[src/rtl/stopwatch_pkg.sv]
// Shared types and constants for the stopwatch command front end: sequencer states,
// digit selector, BCD digit limits, command priority and the preset increment rule.
package stopwatch_pkg;

  // Edit states are consecutive so that a set press advances by +1, ending in COMMIT_START.
  typedef enum logic [2:0] {
    ST_IDLE         = 3'd0,
    ST_EDIT_MS_HR   = 3'd1,
    ST_EDIT_LS_HR   = 3'd2,
    ST_EDIT_MS_MIN  = 3'd3,
    ST_EDIT_LS_MIN  = 3'd4,
    ST_COMMIT_START = 3'd5,
    ST_COMMIT_LOAD  = 3'd6
  } seq_state_t;

  typedef enum logic [1:0] {
    DIG_MS_HR  = 2'd0,
    DIG_LS_HR  = 2'd1,
    DIG_MS_MIN = 2'd2,
    DIG_LS_MIN = 2'd3
  } set_digit_t;

  typedef struct packed {
    logic [3:0] ms_hr;
    logic [3:0] ls_hr;
    logic [3:0] ms_min;
    logic [3:0] ls_min;
  } preset_t;

  localparam logic [3:0] LIM_MS_HR    = 4'd2;
  localparam logic [3:0] LIM_LS_HR    = 4'd9;
  localparam logic [3:0] LIM_LS_HR_20 = 4'd3;
  localparam logic [3:0] LIM_MS_MIN   = 4'd5;
  localparam logic [3:0] LIM_LS_MIN   = 4'd9;

  // Command bit positions; a lower index wins arbitration.
  localparam int BTN_START = 0;
  localparam int BTN_LAP   = 1;
  localparam int BTN_STOP  = 2;
  localparam int BTN_CLR   = 3;
  localparam int NUM_CMD   = 4;

  function automatic logic [NUM_CMD-1:0] first_press(logic [NUM_CMD-1:0] p);
    return p & (~p + NUM_CMD'(1));
  endfunction

  function automatic logic is_edit(seq_state_t s);
    return s inside {ST_EDIT_MS_HR, ST_EDIT_LS_HR, ST_EDIT_MS_MIN, ST_EDIT_LS_MIN};
  endfunction

  function automatic set_digit_t digit_of(seq_state_t s);
    case (s)
      ST_EDIT_LS_HR:  return DIG_LS_HR;
      ST_EDIT_MS_MIN: return DIG_MS_MIN;
      ST_EDIT_LS_MIN: return DIG_LS_MIN;
      default:        return DIG_MS_HR;
    endcase
  endfunction

  function automatic logic [3:0] wrap_inc(logic [3:0] d, logic [3:0] lim);
    return (d >= lim) ? 4'd0 : d + 4'd1;
  endfunction

  // Keeps the preset inside 00:00-23:59 whichever digit is bumped.
  function automatic preset_t inc_digit(preset_t p, set_digit_t sel);
    preset_t r = p;
    case (sel)
      DIG_MS_HR: begin
        r.ms_hr = wrap_inc(p.ms_hr, LIM_MS_HR);
        if (r.ms_hr == LIM_MS_HR && p.ls_hr > LIM_LS_HR_20) r.ls_hr = 4'd0;
      end
      DIG_LS_HR:  r.ls_hr  = wrap_inc(p.ls_hr, (p.ms_hr == LIM_MS_HR) ? LIM_LS_HR_20 : LIM_LS_HR);
      DIG_MS_MIN: r.ms_min = wrap_inc(p.ms_min, LIM_MS_MIN);
      default:    r.ls_min = wrap_inc(p.ls_min, LIM_LS_MIN);
    endcase
    return r;
  endfunction

endpackage

[src/rtl/stopwatch_cmd_ctrl_if.sv]
// Command/preset bundle between the button front end (master) and the stopwatch core (slave).
interface stopwatch_cmd_ctrl_if;
  import stopwatch_pkg::*;

  logic       start;
  logic       lap;
  logic       stop;
  logic       clr;
  logic       load;
  logic [3:0] load_ms_hr;
  logic [3:0] load_ls_hr;
  logic [3:0] load_ms_min;
  logic [3:0] load_ls_min;
  logic       set_mode;
  set_digit_t set_digit;

  modport master (
    output start, lap, stop, clr, load,
    output load_ms_hr, load_ls_hr, load_ms_min, load_ls_min,
    output set_mode, set_digit
  );

  modport slave (
    input start, lap, stop, clr, load,
    input load_ms_hr, load_ls_hr, load_ms_min, load_ls_min,
    input set_mode, set_digit
  );
endinterface

[src/rtl/btn_debounce.sv]
// One raw button: 2-flop synchroniser, stable-count debouncer and rising-edge press detect.
module btn_debounce #(
  parameter int DEBOUNCE_CYCLES = 16,
  parameter int DB_CNT_W        = $clog2(DEBOUNCE_CYCLES + 1)
) (
  input  logic clk,
  input  logic rst_n,
  input  logic btn,
  output logic press
);
  logic                sync_q1;
  logic                sync_q2;
  logic                level;
  logic                level_d;
  logic [DB_CNT_W-1:0] cnt;

  always_ff @(posedge clk or negedge rst_n) begin
    if (!rst_n) begin
      sync_q1 <= 1'b0;
      sync_q2 <= 1'b0;
      level   <= 1'b0;
      level_d <= 1'b0;
      cnt     <= '0;
    end else begin
      sync_q1 <= btn;
      sync_q2 <= sync_q1;
      level_d <= level;
      // Any agreeing cycle restarts the count, so only an unbroken run flips the level.
      if (sync_q2 == level) begin
        cnt <= '0;
      end else if (cnt == DB_CNT_W'(DEBOUNCE_CYCLES - 1)) begin
        level <= ~level;
        cnt   <= '0;
      end else begin
        cnt <= cnt + DB_CNT_W'(1);
      end
    end
  end

  assign press = level & ~level_d;
endmodule

[src/rtl/stopwatch_cmd_ctrl.sv]
// Stopwatch front end: debounced buttons become single-cycle commands; HH:MM preset entry
// with start-then-load commit is built only when STOPWATCH_SET_EN is defined.
module stopwatch_cmd_ctrl
  import stopwatch_pkg::*;
#(
  parameter int DEBOUNCE_CYCLES = 16,
  parameter int DB_CNT_W        = $clog2(DEBOUNCE_CYCLES + 1)
) (
  input  logic                 clk,
  input  logic                 rst_n,
  input  logic                 btn_start,
  input  logic                 btn_lap,
  input  logic                 btn_stop,
  input  logic                 btn_clr,
  input  logic                 btn_set,
  input  logic                 btn_inc,
  stopwatch_cmd_ctrl_if.master cmd
);
  logic [NUM_CMD-1:0] btn_cmd;
  logic [NUM_CMD-1:0] press_cmd;
  logic [NUM_CMD-1:0] pulse;
  logic [NUM_CMD-1:0] pulse_nxt;
  logic               press_set;
  logic               press_inc;
  seq_state_t         state;
  seq_state_t         state_nxt;
  preset_t            preset;
  preset_t            preset_nxt;
  logic               load_q;
  logic               load_nxt;
  logic               set_mode_q;
  set_digit_t         set_digit_q;

  assign btn_cmd[BTN_START] = btn_start;
  assign btn_cmd[BTN_LAP]   = btn_lap;
  assign btn_cmd[BTN_STOP]  = btn_stop;
  assign btn_cmd[BTN_CLR]   = btn_clr;

  for (genvar i = 0; i < NUM_CMD; i++) begin : g_cmd_db
    btn_debounce #(.DEBOUNCE_CYCLES(DEBOUNCE_CYCLES), .DB_CNT_W(DB_CNT_W)) u_db (
      .clk(clk), .rst_n(rst_n), .btn(btn_cmd[i]), .press(press_cmd[i])
    );
  end

`ifdef STOPWATCH_SET_EN
  btn_debounce #(.DEBOUNCE_CYCLES(DEBOUNCE_CYCLES), .DB_CNT_W(DB_CNT_W)) u_db_set (
    .clk(clk), .rst_n(rst_n), .btn(btn_set), .press(press_set)
  );
  btn_debounce #(.DEBOUNCE_CYCLES(DEBOUNCE_CYCLES), .DB_CNT_W(DB_CNT_W)) u_db_inc (
    .clk(clk), .rst_n(rst_n), .btn(btn_inc), .press(press_inc)
  );
`else
  // Without a set press the sequencer never leaves IDLE and the preset stays at zero.
  logic unused_entry_btns;
  assign unused_entry_btns = btn_set ^ btn_inc;
  assign press_set = 1'b0;
  assign press_inc = 1'b0;
`endif

  always_comb begin
    state_nxt  = state;
    pulse_nxt  = '0;
    preset_nxt = preset;
    load_nxt   = 1'b0;
    case (state)
      ST_IDLE: begin
        pulse_nxt = first_press(press_cmd);
        if (press_set) state_nxt = ST_EDIT_MS_HR;
      end
      ST_EDIT_MS_HR, ST_EDIT_LS_HR, ST_EDIT_MS_MIN, ST_EDIT_LS_MIN: begin
        if (press_cmd[BTN_CLR]) begin
          state_nxt = ST_IDLE;
        end else begin
          if (press_inc) preset_nxt = inc_digit(preset, digit_of(state));
          if (press_set) state_nxt = seq_state_t'(state + 3'd1);
        end
      end
      ST_COMMIT_START: state_nxt = ST_COMMIT_LOAD;
      default:         state_nxt = ST_IDLE;
    endcase
    // The core samples load only in RUN, which it enters one edge after start.
    if (state_nxt == ST_COMMIT_START) pulse_nxt[BTN_START] = 1'b1;
    if (state_nxt == ST_COMMIT_LOAD)  load_nxt = 1'b1;
  end

  always_ff @(posedge clk or negedge rst_n) begin
    if (!rst_n) begin
      state       <= ST_IDLE;
      pulse       <= '0;
      load_q      <= 1'b0;
      preset      <= '0;
      set_mode_q  <= 1'b0;
      set_digit_q <= DIG_MS_HR;
    end else begin
      state       <= state_nxt;
      pulse       <= pulse_nxt;
      load_q      <= load_nxt;
      preset      <= preset_nxt;
      set_mode_q  <= is_edit(state_nxt);
      set_digit_q <= digit_of(state_nxt);
    end
  end

  assign cmd.start       = pulse[BTN_START];
  assign cmd.lap         = pulse[BTN_LAP];
  assign cmd.stop        = pulse[BTN_STOP];
  assign cmd.clr         = pulse[BTN_CLR];
  assign cmd.load        = load_q;
  assign cmd.load_ms_hr  = preset.ms_hr;
  assign cmd.load_ls_hr  = preset.ls_hr;
  assign cmd.load_ms_min = preset.ms_min;
  assign cmd.load_ls_min = preset.ls_min;
  assign cmd.set_mode    = set_mode_q;
  assign cmd.set_digit   = set_digit_q;
endmodule

[src/flat_wrapper.sv]
// flat-port wrapper written by rule: the top's interface ports become plain ports
module stopwatch_cmd_ctrl_flat import stopwatch_pkg::*;
#(
  parameter int DEBOUNCE_CYCLES = 16,
  parameter int DB_CNT_W        = $clog2(DEBOUNCE_CYCLES + 1)
)
  (clk, rst_n, btn_start, btn_lap, btn_stop, btn_clr, btn_set, btn_inc, cmd_start, cmd_lap, cmd_stop, cmd_clr, cmd_load, cmd_load_ms_hr, cmd_load_ls_hr, cmd_load_ms_min, cmd_load_ls_min, cmd_set_mode, cmd_set_digit);
  stopwatch_cmd_ctrl_if cmd_i ();
  input  logic clk;
  input  logic rst_n;
  input  logic btn_start;
  input  logic btn_lap;
  input  logic btn_stop;
  input  logic btn_clr;
  input  logic btn_set;
  input  logic btn_inc;
  output wire logic [$bits(cmd_i.start)-1:0] cmd_start;
  output wire logic [$bits(cmd_i.lap)-1:0] cmd_lap;
  output wire logic [$bits(cmd_i.stop)-1:0] cmd_stop;
  output wire logic [$bits(cmd_i.clr)-1:0] cmd_clr;
  output wire logic [$bits(cmd_i.load)-1:0] cmd_load;
  output wire logic [$bits(cmd_i.load_ms_hr)-1:0] cmd_load_ms_hr;
  output wire logic [$bits(cmd_i.load_ls_hr)-1:0] cmd_load_ls_hr;
  output wire logic [$bits(cmd_i.load_ms_min)-1:0] cmd_load_ms_min;
  output wire logic [$bits(cmd_i.load_ls_min)-1:0] cmd_load_ls_min;
  output wire logic [$bits(cmd_i.set_mode)-1:0] cmd_set_mode;
  output wire logic [$bits(cmd_i.set_digit)-1:0] cmd_set_digit;
  assign cmd_start = cmd_i.start;
  assign cmd_lap = cmd_i.lap;
  assign cmd_stop = cmd_i.stop;
  assign cmd_clr = cmd_i.clr;
  assign cmd_load = cmd_i.load;
  assign cmd_load_ms_hr = cmd_i.load_ms_hr;
  assign cmd_load_ls_hr = cmd_i.load_ls_hr;
  assign cmd_load_ms_min = cmd_i.load_ms_min;
  assign cmd_load_ls_min = cmd_i.load_ls_min;
  assign cmd_set_mode = cmd_i.set_mode;
  assign cmd_set_digit = cmd_i.set_digit;
  stopwatch_cmd_ctrl #(.DEBOUNCE_CYCLES(DEBOUNCE_CYCLES), .DB_CNT_W(DB_CNT_W)) u_core (.clk(clk), .rst_n(rst_n), .btn_start(btn_start), .btn_lap(btn_lap), .btn_stop(btn_stop), .btn_clr(btn_clr), .btn_set(btn_set), .btn_inc(btn_inc), .cmd(cmd_i));
endmodule
[config.mk]
export PLATFORM = ihp-sg13g2
export DESIGN_NAME = stopwatch_cmd_ctrl_flat
export DESIGN_NICKNAME = d
export VERILOG_FILES = /design/src/rtl/stopwatch_pkg.sv /design/src/rtl/stopwatch_cmd_ctrl_if.sv /design/src/rtl/btn_debounce.sv /design/src/rtl/stopwatch_cmd_ctrl.sv /design/src/flat_wrapper.sv
export SDC_FILE = /design/constraint.sdc
export NUM_CORES = 1
export LEC_CHECK = 0
export ABC_AREA = 1
export ABC_CLOCK_PERIOD_IN_PS = 1000
export BUFFER_PORTS_ARGS = -buffer_cell sg13g2_buf_1
export CORE_UTILIZATION = 56
export CTS_BUF_LIST = sg13g2_buf_8
export DETAILED_ROUTE_END_ITERATION = 12
export PLACE_DENSITY_LB_ADDON = 0.1
export SETUP_SLACK_MARGIN = 0.5
export SKIP_CTS_REPAIR_TIMING = 1
export SLEW_MARGIN = 10
export SYNTH_ARGS = -nofsm -noshare
export SYNTH_HDL_FRONTEND = slang
export SYNTH_SLANG_ARGS = --single-unit
[constraint.sdc]
create_clock -name clk -period 1 [get_ports clk]
set_clock_uncertainty 0.15 [all_clocks]
set_input_delay 0.05 -clock clk [delete_from_list [all_inputs] [get_ports clk]]
set_output_delay 0.05 -clock clk [all_outputs]
set_load 0.01 [all_outputs]
; ---- After elaboration in Yosys (flattened, before gate mapping)
; Cells that the tools add are included.
[classes]
n_addsub = 5
eq_ne = 19
muxes = 14
bitwise_logic = 18
n_reduce_logical = 7
[op_table]
columns = cell, count
row1 = $mux W5, 8
row2 = $add A5 B1 Y5 const B, 4
row3 = $eq A5 B4 Y1 const B, 4
row4 = $eq A3 B3 Y1 const B, 5
row5 = $eq A3 B2 Y1 const B, 4
row6 = $not A1 Y1, 12
row7 = $pmux W3 S3, 1
row8 = $reduce_and A2 Y1, 4
row9 = $eq A3 B1 Y1 const B, 2
row10 = $pmux W2 S3, 1
row11 = $add A4 B1 Y4 const B, 1
row12 = $and A1 B1 Y1, 4
row13 = $and A4 B4 Y4, 1
row14 = $eq A1 B1 Y1, 4
row15 = $mux W4, 1
row16 = $not A4 Y4, 1
row17 = $reduce_bool A4 Y1, 1
row18 = $reduce_or A4 Y1, 1
row19 = $logic_not A3 Y1, 1
row20 = $mux W3, 1
row21 = $mux W1, 2
[totals]
ff_bits = 47
input_bits = 8
out_inout_bits = 24

; ---- Longest topological paths before layout
; Gate-level depths: netlist (run 1).
[depth]
depth_word = 7
mapped_depth = 5
depth_no_buf = 5

; ---- Cells and area by module
; A second synthesis (run 1) with hierarchy kept.
[hier_totals]
cells_unflattened = 186
hier_area_um2 = 3423.8
[modules_own_cells]
columns = mod, instances, cells_per_inst, area_per_inst_um2, seq_area_each_um2
row1 = btn_debounce, 4, 32, 631.4, 440.9
row2 = stopwatch_cmd_ctrl, 1, 58, 898.1, 538.9

; ---- Worst setup path before layout (run 1)
; Ideal clock, no wire load.
[synth_path]
path_kind = register to register
from = reg u_core.state[1]
to = reg u_core.pulse[2]
arrival_ps = 512
t_required_ps = 719
setup_slack_ps = 207
path_stages_with_launch = 6
period_less_slack_ps = 793
cell_sequence = dfrbpq_1 -> nor2_2 -> nand2_2 -> inv_2 -> o21ai_1 -> nor3_1
[synth_via]
elab_chain_cells = 2
[synth_lines]
columns = item, line
row1 = from (decl), stopwatch_cmd_ctrl.sv:25  ; seq_state_t state;
row2 = from (signal assigned), stopwatch_cmd_ctrl.sv:95  ; state <= state_nxt;
row3 = $logic_not A3 Y1, stopwatch_cmd_ctrl.sv:65  ; case (state)
row4 = $mux W4, stopwatch_cmd_ctrl.sv:65
row5 = net u_core.pulse_nxt[2], stopwatch_cmd_ctrl.sv:22  ; logic [NUM_CMD-1:0] pulse_nxt;
row6 = to (signal assigned), stopwatch_cmd_ctrl.sv:96  ; pulse <= pulse_nxt;
row7 = to (decl), stopwatch_cmd_ctrl.sv:21  ; logic [NUM_CMD-1:0] pulse;
; The timed path passes the listed nets, and every way through them passes these cells.
; A chain may end at the register's enable or synchronous reset.

; ---- Worst setup path in the final report (run 1)
[layout_path]
from = reg u_core.state[1]
to = reg u_core.pulse[3]
; The elaborated chain is that of the path after synthesis.

==> run metrics, run 1 <==
Post-DRT Antenna Nets 0; port bufs 13; share of layout cells above drive strength 1 33.2%; worst skew pair latency 170 ps; hold_ws -189 ps; Total GRT Usage 5.06%; PD cells 924 mW/mm^2; hpwl dp 3340 um; routed wire length 4850 um; gate count after technology mapping 183; largest net degree at the start of global routing 9; n_taps 0; core area 0.00584 mm^2; RSZ-0062 raised after global routing true; Final setup viols 0; CP endpoint kind flop; die height 113 um; Slew @ Worst Pin 218 ps; CP max stage delay 210 ps; Rel. slew slack 91.3%; Worst Path Max Fanout 5; Max IR drop VDD 9750 uV; Area growth syn-to-layout 23.6%; Starting Density 57.8%; I/O pins 32; total CTS buffers 9; Avg Inst Size Synth 18.5 um^2; failing checks hold timing; fin cells 238; Max Clock Freq 1070 MHz; die area 0.0127 mm^2; worst-path cell chain nor2_2 -> nand2_2 -> inv_2 -> o21ai_1 -> nor3_2; dominant synthesized flop cell dfrbpq_1; initial antenna violation count 0; Detailed Routing Iterations Pass 1 4; Ys Warns 1; Finished Core Util 71.5%; leakage 131 nW; drt drc 0; # rows 20; Tcrit/Tclk final 93.6%; CP Data Required Time 890 ps; setup TNS 0 ps; status complete, but fails checks; synth unique cells 17; Remaining Overflow, GRT 0; first-pass GRT wire length 6900 um; GP Congestion 0.537; Antenna diodes 0; max-fanout violation count 0; most frequent cells in the layout buf_1 (28), dfrbpq_1 (28), inv_1 (23); WP data arrival 820 ps; Fillers 260; clk root buf buf_8; max cap viols 0; Placed Instances 207; #FFs+latches synth 47; Iter 0 DRT Violations 86; Hold/Removal Path Class in -> reg; layout net count 244; CTS max path bufs 2; final slew viol count 0; CTS tree built; final worst slack 63.5 ps; Synth Cell Area 0.00338 mm^2; H-tree levels 3; clock slew at reported path FFs 30 ps; vias in the first global route 1254; Hold Vio Cnt, Final 4; Vias/cell 5.40; clk sinks 47; Avg WL per Cell 20.4 um; sequential share of the synthesized area 68.2%; Post-Place Setup Slack 116 ps; Final Critical Period 936 ps; Setup crit start kind flop; Crit Path Category reg -> reg; Slowest-stage cell, CP dfrbpq_2; die width 113 um; via count 1286
[layout make-up]
type | count | area, um^2 | share of cell area (%)
clock inverters | 4 | 21.8 | 0.521
tie cells | 16 | 116 | 2.78
multi-input cells | 92 | 943 | 22.6
clock buffers | 9 | 212 | 5.08
repair buffers | 43 | 385 | 9.21
inverters | 27 | 161 | 3.87
flip-flops and latches | 47 | 2340 | 56.0
[metrics by stage]
step,area (um^2),power [W],hold WS (ps)
2_1_floorplan,3530,0.00270,-67.8
3_3_place_gp,3600,0.00273,-15.9
3_5_place_dp,3600,0.00274,-16.2
4_1_cts,3830,0.00384,-195
5_1_grt,4180,0.00397,-200
6_report,4180,0.00386,-189
[state kept, by name, indices dropped and copies added (netlist names)]
name                          flops
u_core.g_cmd_db.u_db.level_d      4
u_core.cmd.set_digit              2
u_core.g_cmd_db.u_db.sync_q1      4
u_core.state                      3
u_core.pulse                      4
u_core.g_cmd_db.u_db.level        4
u_core.g_cmd_db.u_db.sync_q2      4
u_core.cmd.load                   1
u_core.g_cmd_db.u_db.cnt         20
u_core.cmd.set_mode               1
[Yosys cell counts (2+ instances only)]
master	instances	share of area, %
nand3_1	10	2.7
nor3_1	16	4.3
dfrbpq_1	47	68
buf_1	16	3.4
nand4_1	3	0.97
xor2_1	4	1.7
inv_1	25	4.0
a21oi_1	4	1.1
inv_2	2	0.43
nor2b_1	10	2.7
nand2_1	10	2.1
nand2b_1	3	0.81
o21ai_1	5	1.3
nor2_1	25	5.4
[critical path, delay by kind of cell (launching register included)]
family	cells	cell delay, ps
AOI/OAI and AO/OA	1	110
and+or+nand+nor	3	300
buffers and inverters	1	40
DFF	1	210
[where the power goes]
part,internal [W],switching [W]
clock network,0.000673,0.000432
registers,0.00260,0.0000223
logic,0.0000544,0.0000783
total,0.00333,0.000533
[per-layer routing]
metal   up-vias  GRT usage, %  wire [um]
Metal5        -             0          0
Metal4        0         0.458         82
Metal3       15          8.23       2140
Metal2      580          12.1       2630
Metal1      691             -          -
[logic make-up (layout without fill, tap and decap cells)]
logic type	Yosys count	after routing	synth area share [%]
xor gates and xnor gates	4	4	1.72
AOI/OAI and AO/OA	9	9	2.42
buffers and inverters	43	83	7.89
DFF	47	47	68.2
and+or+nand+nor	79	79	19.6
other	1	16	0.215
[final timing paths]
path / startpoint / endpoint / slack [ps] / cells after the start
worst max-delay path: u_core.state[1] / u_core.pulse[3] / 60 / 5
worst min-delay path: btn_lap / u_core.g_cmd_db[1].u_db.sync_q1 / -190 / 1
worst max register to register: u_core.state[1] / u_core.pulse[3] / 60 / 5
worst min register to register: u_core.g_cmd_db[3].u_db.sync_q1 / u_core.g_cmd_db[3].u_db.sync_q2 / 40 / 0
max in group asynchronous: rst_n / u_core.g_cmd_db[3].u_db.sync_q1 / 500 / 3
min in group asynchronous: rst_n / u_core.state[0] / 40 / 2
Power figures use the tool's default switching activity.
==> run 2: changes to the inputs <==
Settings changed: SETUP_SLACK_MARGIN 0.5 to 0.4.
==> run metrics, run 2 (same netlist as run 1, synthesis figures left out) <==
die height 113 um (unchanged); max-fanout violation count 0 (unchanged); largest net degree at the start of global routing 9 (unchanged); layout net count 238 (was 244); Hold/Removal Path Class in -> async (was in -> reg); Crit Path Category reg -> reg (unchanged); register area 0.00233 mm^2 (was 0.00234 mm^2); GR Util Metal3 7.86% (was 8.23%); CTS max path bufs 2 (unchanged); Vias/cell 5.44 (was 5.40); CTS tree built (unchanged); final slew viol count 0 (unchanged); n_taps 0 (unchanged); share of layout cells above drive strength 1 28.1% (was 33.2%); max FFs per register 20 (unchanged); Setup crit start kind flop (unchanged); grt Metal2 use 13.3% (was 12.1%); Worst Path Max Fanout 6 (was 5); leakage 133 nW (was 131 nW); Metal2 wire length 2490 um (was 2630 um); die width 113 um (unchanged); Max Clock Freq 1120 MHz (was 1070 MHz); Top Usage Layer GRT Metal2 (unchanged); H-tree levels 3 (unchanged); via count 1278 (was 1286); setup TNS 0 ps (unchanged); WP data arrival 770 ps (was 820 ps); I/O pins 32 (unchanged); total CTS buffers 9 (unchanged); Final Critical Period 896 ps (was 936 ps); Final setup viols 0 (unchanged); Metal3 wire length 2050 um (was 2140 um); CP Data Required Time 880 ps (was 890 ps); most frequent cells in the layout dfrbpq_1 (30), inv_1 (28), nor2_1 (22) (was buf_1 (28), dfrbpq_1 (28), inv_1 (23)); RSZ-0062 raised after global routing true (unchanged); clk sinks 47 (unchanged); CP endpoint kind flop (unchanged); Remaining Overflow, GRT 0 (unchanged); footprint of the multi-input gates 894 um^2 (was 943 um^2); Post-DRT Antenna Nets 0 (unchanged); GR Layer Usage Metal4 0.115% (was 0.458%); Rel. slew slack 91.5% (was 91.3%); drt drc 0 (unchanged); clock slew at reported path FFs 30 ps (about the same); core area 0.00584 mm^2 (unchanged); Area growth syn-to-layout 22.6% (was 23.6%); Iter 0 DRT Violations 83 (was 86); Reg with most FFs u_core.g_cmd_db.u_db.cnt (unchanged); Max IR drop VDD 6170 uV (was 9750 uV); Metal4 WL 170 um (was 82 um); max cap viols 0 (unchanged); Slew @ Worst Pin 213 ps (was 218 ps); clk root buf buf_8 (unchanged); port bufs 13 (unchanged); # rows 20 (unchanged); routed wire length 4710 um (was 4850 um); Tcrit/Tclk final 89.6% (was 93.6%); initial antenna violation count 0 (unchanged); hpwl dp 3320 um (was 3340 um); most common cell after layout, fill and taps aside dfrbpq_1; PD cells 940 mW/mm^2 (was 924 mW/mm^2); Avg WL per Cell 20.0 um (was 20.4 um); Hold Vio Cnt, Final 3 (was 4); Starting Density 57.8% (unchanged); Total GRT Usage 5.14% (was 5.06%); Power Total 0.00389 W (was 0.00386 W); Fillers 259 (was 260); Detailed Routing Iterations Pass 1 5 (was 4); vias in the first global route 1264 (was 1254); failing checks hold timing (unchanged); GP Congestion 0.544 (was 0.537); worst skew pair latency 170 ps (about the same); die area 0.0127 mm^2 (unchanged); Antenna diodes 0 (unchanged); first-pass GRT wire length 7200 um (was 6900 um); hold_ws -21.1 ps (was -189 ps); status complete, but fails checks (unchanged)
[run 2: cell count changes in the layout (fill, tap and decap cells not counted), moves of 3 or more]
cell,change
inv_1,+5
buf_4,-3
nor3_2,-6
dlygate4sd3_1,+4
buf_1,-9
nor3_1,+6
[run 2: path summary, 6_finish.rpt]
path                                                  from                         endpoint  slack, ps  depth (start not counted)
max                                        u_core.state[1]                  u_core.pulse[3]        100                          5
min                                                  rst_n  u_core.g_cmd_db[2].u_db.sync_q1        -20                          1
max reg2reg                                u_core.state[1]                  u_core.pulse[3]        100                          5
min reg2reg                u_core.g_cmd_db[2].u_db.sync_q1  u_core.g_cmd_db[2].u_db.sync_q2         40                          0
max in group asynchronous                            rst_n  u_core.g_cmd_db[3].u_db.sync_q2        440                          2
min in group clk           u_core.g_cmd_db[2].u_db.sync_q1  u_core.g_cmd_db[2].u_db.sync_q2         40                          0
[run 2: per-layer routing]
| layer | vias to the layer above | share of wire (%) |
|---|---|---|
| Metal3 | 36 | 43 |
| Metal1 | 687 | - |
| Metal4 | 0 | 3.6 |
| Metal2 | 555 | 53 |
| Metal5 | - | 0 |
[run 2: critical path: stages (launching register included)]
cell      delay (ps)
dfrbpq_2         210
nor2_2            80
nand2_2           90
inv_2             30
o21ai_1           80
nor3_1           120
[run 2: layout make-up]
cell class / count / share of cell area, %
Clock inverter: 7 / 0.920
Timing Repair Buffer: 37 / 9.38
Sequential cell: 47 / 56.4
Tie cell: 16 / 2.80
Clock buffer: 9 / 5.13
Multi-Input combinational cell: 92 / 21.6
Inverter: 27 / 3.81
[run 2: where the power goes]
part / total [W] / internal, W / switching (W)
sequential: 0.00262 / 0.00260 / 0.0000233
combinational: 0.000135 / 0.0000594 / 0.0000752
clock: 0.00114 / 0.000682 / 0.000455
total: 0.00389 / 0.00334 / 0.000553
[run 2: through the flow]
stage | hold slack [ps] | util, % | instances | setup slack [ps] | area (um^2)
floorplan | -67.8 | - | 198 | 233 | 3530
global placement | -16.5 | 62.1 | 203 | 180 | 3630
detailed placement | -16.2 | 62.1 | 203 | 142 | 3630
CTS | -196 | 66.4 | 219 | 137 | 3880
global route | -21.8 | 70.9 | 235 | 60.9 | 4140
finish | -21.1 | 70.9 | 235 | 104 | 4140
